<file path="config.mk">
export PLATFORM = asap7
export DESIGN_NAME = bnn_inst_loader
export DESIGN_NICKNAME = d
export VERILOG_FILES = /design/src/rtl/bnn_inst_loader.sv
export SDC_FILE = /design/constraint.sdc
export NUM_CORES = 1
export LEC_CHECK = 0
export ABC_AREA = 1
export ABC_CLOCK_PERIOD_IN_PS = 540
export BUFFER_PORTS_ARGS = -buffer_cell BUFx2_ASAP7_75t_R
export CAP_MARGIN = 20
export CORE_ASPECT_RATIO = 0.8
export CORE_MARGIN = 2.5
export CORE_UTILIZATION = 61
export CORNER = TC
export DETAILED_ROUTE_END_ITERATION = 12
export PLACE_DENSITY = 0.94
export SYNTH_ARGS = -nofsm -noshare
export SYNTH_HDL_FRONTEND = slang
export SYNTH_SLANG_ARGS = --single-unit
</file>
<file path="constraint.sdc">
# times in ps, capacitances in fF
create_clock -name clk -period 540 [get_ports clk]
set_clock_uncertainty 5 [all_clocks]
set_input_delay 54 -clock clk [delete_from_list [all_inputs] [get_ports clk]]
set_output_delay 54 -clock clk [all_outputs]
set_load 0.5 [all_outputs]
</file>
<file path="src/rtl/bnn_inst_loader.sv">
// Program loader and run sequencer for the BNN controller: streams a host program into the
// instruction SRAM, arms and releases the controller, and stops it once its PC passes the program end.
module bnn_inst_loader #(
    parameter int INST_W = 16,
    parameter int ADDR_W = 11
) (
    input  logic              clk,
    input  logic              rst,
    input  logic              cfg_start,
    input  logic              cfg_run,
    input  logic              cfg_abort,
    input  logic [ADDR_W:0]   cfg_len,
    input  logic              host_valid,
    input  logic [INST_W-1:0] host_data,
    output logic              host_ready,
    input  logic              pause_req,
    input  logic [ADDR_W-1:0] ctrl_pc_addr,
    output logic              ctrl_rst,
    output logic              ctrl_pause,
    output logic [ADDR_W+1:0] instsram_ctrl,
    output logic [INST_W-1:0] instsram_wdata,
    output logic              done,
    output logic              err
);

    localparam logic [ADDR_W:0] MAX_LEN = {1'b1, {ADDR_W{1'b0}}};

    typedef enum logic [2:0] {
        IDLE,
        LOAD,
        ARM,
        RUN,
        DONE
    } state_t;

    state_t state, state_nx;

    logic [ADDR_W:0]   len_q;
    logic [ADDR_W:0]   wr_cnt;
    logic              wr_pend;
    logic [ADDR_W-1:0] wr_addr;
    logic [INST_W-1:0] wr_data;
    logic              err_q;

    logic accept_cfg;
    logic len_ok;
    logic start_go;
    logic start_bad;
    logic run_go;
    logic xfer;
    logic last_xfer;
    logic at_end;

    // Configuration pulses are only honoured while the controller is parked.
    assign accept_cfg = (state == IDLE) || (state == DONE);
    assign len_ok     = (cfg_len != '0) && (cfg_len <= MAX_LEN);
    assign start_go   = !cfg_abort && cfg_start && accept_cfg && len_ok;
    assign start_bad  = !cfg_abort && cfg_start && accept_cfg && !len_ok;
    assign run_go     = !cfg_abort && !cfg_start && cfg_run && accept_cfg && (len_q != '0);

    // Abort outranks the stream, so ready drops in the abort cycle itself.
    assign host_ready = (state == LOAD) && !cfg_abort;
    assign xfer       = host_valid && host_ready;
    assign last_xfer  = xfer && (wr_cnt == len_q - 1'b1);
    assign at_end     = {1'b0, ctrl_pc_addr} >= len_q;

    always_ff @(posedge clk) begin
        if (rst) begin
            state <= IDLE;
        end else begin
            state <= state_nx;
        end
    end

    always_comb begin
        state_nx = state;
        if (cfg_abort) begin
            state_nx = IDLE;
        end else begin
            case (state)
                IDLE, DONE: begin
                    if (start_go) begin
                        state_nx = LOAD;
                    end else if (run_go) begin
                        state_nx = ARM;
                    end
                end
                LOAD: begin
                    if (last_xfer) begin
                        state_nx = ARM;
                    end
                end
                ARM: state_nx = RUN;
                RUN: begin
                    if (at_end) begin
                        state_nx = DONE;
                    end
                end
                default: state_nx = IDLE;
            endcase
        end
    end

    always_ff @(posedge clk) begin
        if (rst) begin
            len_q   <= '0;
            wr_cnt  <= '0;
            wr_pend <= 1'b0;
            wr_addr <= '0;
            wr_data <= '0;
            err_q   <= 1'b0;
        end else begin
            wr_pend <= xfer;
            if (xfer) begin
                wr_addr <= wr_cnt[ADDR_W-1:0];
                wr_data <= host_data;
                wr_cnt  <= wr_cnt + 1'b1;
            end
            if (cfg_abort) begin
                len_q <= '0;
            end else if (start_go) begin
                len_q  <= cfg_len;
                wr_cnt <= '0;
                err_q  <= 1'b0;
            end else if (start_bad) begin
                err_q <= 1'b1;
            end
        end
    end

    always_comb begin
        ctrl_rst       = 1'b1;
        ctrl_pause     = 1'b1;
        done           = 1'b0;
        instsram_wdata = wr_data;
        // A write registered in the last LOAD/ARM cycle is suppressed if an abort lands on it.
        if (wr_pend && !cfg_abort) begin
            instsram_ctrl = {1'b0, 1'b0, wr_addr};
        end else begin
            instsram_ctrl = {1'b1, 1'b1, {ADDR_W{1'b0}}};
        end
        case (state)
            RUN: begin
                ctrl_rst      = 1'b0;
                ctrl_pause    = pause_req;
                instsram_ctrl = {1'b1, 1'b0, ctrl_pc_addr};
            end
            DONE: begin
                ctrl_rst = 1'b0;
                done     = 1'b1;
            end
            default: ;
        endcase
    end

    assign err = err_q;

endmodule
</file>
; Word-level counts from Yosys, hierarchy flattened
; Cells that the tools add are included.
[totals]
register_bits = 56
out_inout_bits = 34
word_cells = 61
[op_classes]
reduce_logical = 26
n_bitwise = 1
mux = 15
eq_ne = 8
magnitude_cmp = 2
n_addsub = 2
[op_table]
columns = op, count
row1 = two-way mux 12 bit, 3
row2 = two-way mux 13 bit, 2
row3 = nonzero test 12 bit, 2
row4 = logical AND 1 bit, 13
row5 = "adder 12 x 1 -> 12 bit, second input constant", 1
row6 = equality test 12 bit, 1
row7 = greater-or-equal comparator 11 x 12 -> 1 bit, 1
row8 = "<= comparator 12 bit, second input constant", 1
row9 = two-way mux 3 bit, 4
row10 = one-hot mux 3 bit (4 select lines), 1
row11 = "subtractor 12 x 1 -> 12 bit, second input constant", 1
row12 = "equality test 3 x 2 -> 1 bit, second input constant", 2
row13 = OR reduction 2 bit, 3
row14 = two-way mux 1 bit, 5
row15 = "inequality test 2 bit, second input constant", 2
row16 = "equality test 3 x 1 -> 1 bit, second input constant", 1
row17 = "equality test 3 bit, second input constant", 1
row18 = zero test 1 bit, 3
row19 = zero test 3 bit, 1
row20 = "inequality test 3 bit, second input constant", 1
row21 = AND reduction 3 bit, 1
row22 = AND reduction 2 bit, 1
row23 = nonzero test 2 bit, 1
row24 = logical OR 1 bit, 1
row25 = inverter 1 bit, 1

; Logic depth before layout (Yosys ltp)
[depth]
word_depth = 8
depth_mapped = 14
depth_no_buf = 13

; Worst setup path before layout
; No wires, ideal clock.
[synth_timing]
path_type = flip-flop to flip-flop
from = reg len_q[2]
to = reg state[1]
stages_incl_launch_ff = 11
arrival_ps = 281.5
required_ps = 514.9
n_path_buf = 0
setup_slack_ps = 233.4
cell_sequence = DFFHQNx1 AND2x2 NAND2x2 NOR2x2 NAND3x1 XNOR2x2 NOR3x1 AOI21x1 NOR2x2 NOR2x2 NOR2x2
[synth_via]
elab_chain_cells = 5
[synth_lines]
columns = item, line
row1 = start: declaration, 38  ; logic [ADDR_W:0] len_q;
row2 = start signal: assignment, 122  ; len_q <= cfg_len;
row3 = subtractor 12 x 1 -> 12 bit, 64  ; assign last_xfer = xfer && (wr_cnt == len_q - 1'b1);
row4 = equality test 12 bit, 64
row5 = logical AND 1 bit, 64
row6 = inequality test 2 bit (no line), n/a
row7 = AND reduction 3 bit (no line) *, n/a
row8 = end signal: assignment, 71  ; state <= state_nx;
row9 = end: declaration, 36  ; state_t state, state_nx;
; Mark *: on every way between the ends. The rest lies on a longest branch, timed or not.
; A chain may end at the register's enable or synchronous reset.

; Final worst setup path
[layout_timing]
from = reg state[1]
to = out instsram_ctrl[8]
[layout_via]
elab_chain_cells = 2
[layout_lines]
columns = item, line
row1 = equality test 3 x 2 -> 1 bit, 142  ; case (state)
row2 = two-way mux 13 bit, 142
row3 = end: declaration, 20  ; output logic [ADDR_W+1:0] instsram_ctrl,
; No other way between the ends.

==> flow_results.org <==
** Clocking
- Clock insertion delay at the later pin of the skew report :: around 64 ps
- Post-cts gate resize count :: 0
- The H-tree generated during clock tree synthesis spans 2 levels.
- Clock-pin slew was measured on the worst setup and hold paths at roughly 54 ps.
- The number of clock buffers added by TritonCTS is 5.
- TritonCTS built the clock tree.
- Number of buffers added for setup after CTS :: 0
- CTS Sinks :: between 50 and 60
- Root buf cell :: BUFx2_ASAP7_75t_R
- In this run the deepest clock path goes through 2 buffers.
- Buffers inserted to repair hold after CTS numbered 3.

** Floorplan
- Die outline area :: between 200 and 250 µm²
- Measured along the y axis, the die boundary spans approximately 13 µm.
- Initial core utilization :: between 60% and 70%
- X dimension of the die :: around 15 µm
- Pin placement for this block handled 80 I/O pins.
- Placeable core region :: between 70 and 80 µm²
- Row Count :: 29

** Critical path
- Worst Setup Path Type :: reg -> out
- The cell that appears most often on the critical path is INVx1_ASAP7_75t_R.
- At the worst endpoint, the required time is ~480 ps.
- Delay of the slowest critical-path stage :: 75 ps
- Cell family with most CP delay :: buffers and inverters
- At the worst endpoint, the arrival time is 352 ps.
- Critical Path Slowest Stage Cell :: DFFHQNx1_ASAP7_75t_R
- Critical Path Start Type :: flip-flop
- Series of cell instances along the critical path :: INVx1, AND3x1, BUFx3, OR3x1, INVx1, AO22x1, BUFx2
- Buf+Inv Stages, Crit Path :: 4
- The worst setup path is captured at an output pin.
- CP Max Fanout :: 16

** Timing
- Total Neg Setup Slack :: 0 ps
- Setup slack on the critical path of the routed design comes to approximately 130 ps.
- Highest achievable clock rate :: around 2400 MHz
- Worst-case headroom to the max-slew limit :: 50.24%
- The hold violation count in the final report was 0.
- Setup repair after global routing left no endpoint under its margin.
- Total of endpoints with negative setup slack in the final report :: 0
- Post-route clock period utilization :: between 70% and 80%
- The smallest clock period supported by the final layout is computed as approximately 400 ps.
- For the pin with the worst max-slew slack, the measured transition is roughly 160 ps.
- The max-slew violation count came to 0.

** Route
- WL per Instance :: 2.056 µm
- Detailed Route WL :: between 1000 and 1500 µm
- After detailed routing, the number of remaining DRC violations is 0.
- In this run the remaining antenna-violating nets after routing total 0.
- The routed layout has between 3000 and 4000 vias.
- DR vias/cell :: between 6 and 7
- The pre-antenna-repair detailed-routing pass consisted of 3 iterations.
- Count of routing violations after the opening detailed-route iteration :: between 80 and 90

** Min path
- Min-delay worst type :: in -> reg

** Cells and area
- Most used cells in the layout excluding fill and tap cells :: BUFx2_ASAP7_75t_R, INVx1_ASAP7_75t_R, OA21x2_ASAP7_75t_R, DFFHQNx1_ASAP7_75t_R, NAND2x1_ASAP7_75t_R
- 0 antenna diodes ended up in the layout.
- Relative to the synthesized area, the layout overhead comes to 14.17%.
- Fraction of layout cells with a size suffix above 1 :: around 44%
- Once layout is complete, the utilization of the core stands at approximately three quarters.
- Commonest non-fill, non-tap cell in the layout :: BUFx2_ASAP7_75t_R
- The final layout contains approximately 540 nets.

** Global route
- Entering global routing, the biggest net connects 25 pins.
- Global-route wire length before repair :: between 1500 and 2000 µm
- The number of global-route vias before repair was 3661.
- Global routing finished with a remaining overflow of 0.
- GRT Overall Usage :: 6.796%

** Placement
- The congestion estimate from routability-driven global placement came to roughly 0.57.
- Before CTS, the worst setup slack after placement is about 200 ps.
- Detailed placement finished with a half-perimeter wire length of between 900 and 1000 µm.
- During placement, the flow inserted port buffers numbering 79.

** Power and ir drop
- The worst-case IR drop observed on VDD is roughly 1.5 mV.
- Power per cell area :: between 4000 and 5000 nW/µm²
- Internal portion of total power :: between 0.00015 and 0.0002 W
- Summed over all cells, the static leakage comes to roughly 56 nW.
- Sequential cells account for approximately 53% of the total power.
- In this run, the combinational gates consume a little over a fifth of the power.
- In this run switching power makes up approximately 30% of total power.
- The clock network is responsible for a little over a quarter of the overall power.
- Sw power :: 0.00007197 W

** Synth
- Simple-gate area share of the yosys netlist :: between 20% and 30%
- By area the synthesized netlist is led by DFFHQNx1_ASAP7_75t_R, OA21x2_ASAP7_75t_R, INVx1_ASAP7_75t_R.
- The netlist uses 37 different library cells.
- A synthesized cell averages 0.1229 µm².
- By area, the combinational part of the netlist is dominated by compound AO/OA/AOI/OAI gates.
- The number of nets handed over by synthesis was between 400 and 500.
- For this run, the number of Yosys warnings is 1.
- The synthesized design devotes to its leading area cell type about a third of total area.
- Top cell type by total area after synthesis :: DFFHQNx1_ASAP7_75t_R
- Register bit count reported by yosys :: between 50 and 60
- Share of synthesized area occupied by flip-flops and latches :: approximately a third
- Post-synthesis share of cell area spent on xor and xnor gates :: ~5%
- Cells after synthesis :: between 400 and 500
- The mapped netlist covers about 52 µm².
- Adder and majority gate portion of the synthesized area :: 0%
- For this run, the leading register cell type out of synthesis is DFFHQNx1_ASAP7_75t_R.
- In the synthesized netlist the async set-or-reset flop fraction comes to 0%.
- Summing the areas of all compound-gate instances in the mapped netlist gives between 20% and 30% of the synthesized area.

** Flow run
- Number of maximum-capacitance violations :: 0

** Status
- The flow ran to the end, and the final reports show no timing, DRC or antenna violations.
[stage by stage]
stage | hold WS, ps | cell area [µm²] | total power, W | std cells
after floorplan | 58.27 | 51.74 | 0.0001713 | 421
after global placement | 61.64 | 57.78 | 0.0001814 | 542
after detailed placement | 61.45 | 57.78 | 0.0001823 | 542
after CTS | 0.2799 | 58.79 | 0.0002398 | 553
after global routing | 5.546 | 59.08 | 0.0002461 | 557
final | 8.651 | 59.08 | 0.0002403 | 557
[cell usage after synthesis (all sizes together) (8+ instances only)]
cell type and instances:
AND2 8, AND3 17, AOI21 17, AO21 10, NAND3 13, XOR2 11, NAND2 36, OA21 68
INV 71, OAI21 11, AO22 13, DFFHQN 56, NOR2 35, BUF 19
[flip-flops by register name, indices dropped and copies added (netlist names)]
signal / flops
wr_pend: 1
wr_cnt: 12
wr_addr: 11
err: 1
len_q: 12
instsram_wdata: 16
state: 3
[layer usage]
layer | track usage, % | vias up | wire (µm)
M4 | 2.939 | 60 | 154
M5 | 2.897 | 0 | 77
M6 | 0 | 0 | 0
M1 | - | 1528 | -
M3 | 13.03 | 258 | 522
M7 | 0 | - | 0
M2 | 14.30 | 1996 | 390
[power groups by stage]
| stage | Sequential [W] | Combinational, W | Clock, W |
|---|---|---|---|
| after floorplan | 0.000132 | 0.0000392 | 0 |
| after global placement | 0.000133 | 0.0000483 | 0 |
| after detailed placement | 0.000133 | 0.0000491 | 0 |
| after CTS | 0.000127 | 0.0000496 | 0.0000627 |
| after global routing | 0.000128 | 0.0000525 | 0.0000659 |
| final | 0.000128 | 0.0000503 | 0.0000625 |
[cell type report]
| type | instances | area [µm²] |
|---|---|---|
| flip-flops and latches | 56 | 16.33 |
| fillers | 382 | 20.83 |
| clock inverters | 2 | 0.2187 |
| inverters | 71 | 3.164 |
| repair buffers | 89 | 6.532 |
| well taps | 58 | 1.691 |
| multi-input cells | 275 | 30.57 |
| clock buffers | 6 | 0.5686 |
[worst paths after layout]
check                               start                       to  slack, ps  depth (start not counted)
setup / recovery    state[1]$_SDFFE_PP0P_         instsram_ctrl[8]        129                          7
hold reg to reg   wr_addr[6]$_SDFFE_PP0P_  wr_addr[6]$_SDFFE_PP0P_         60                          2
setup reg to reg    len_q[1]$_SDFFE_PP0P_    state[0]$_SDFFE_PP0P_        187                         11
hold / removal                        rst  wr_addr[0]$_SDFFE_PP0P_          9                          2
[kinds of logic (layout without fill, tap and decap cells)]
logic type	count (synthesis)	count (layout)
flops	56	56
compound gates	130	130
xor+xnor	16	16
simple gates	129	129
buf+inv	90	168
(Power assumes the default switching activity.)
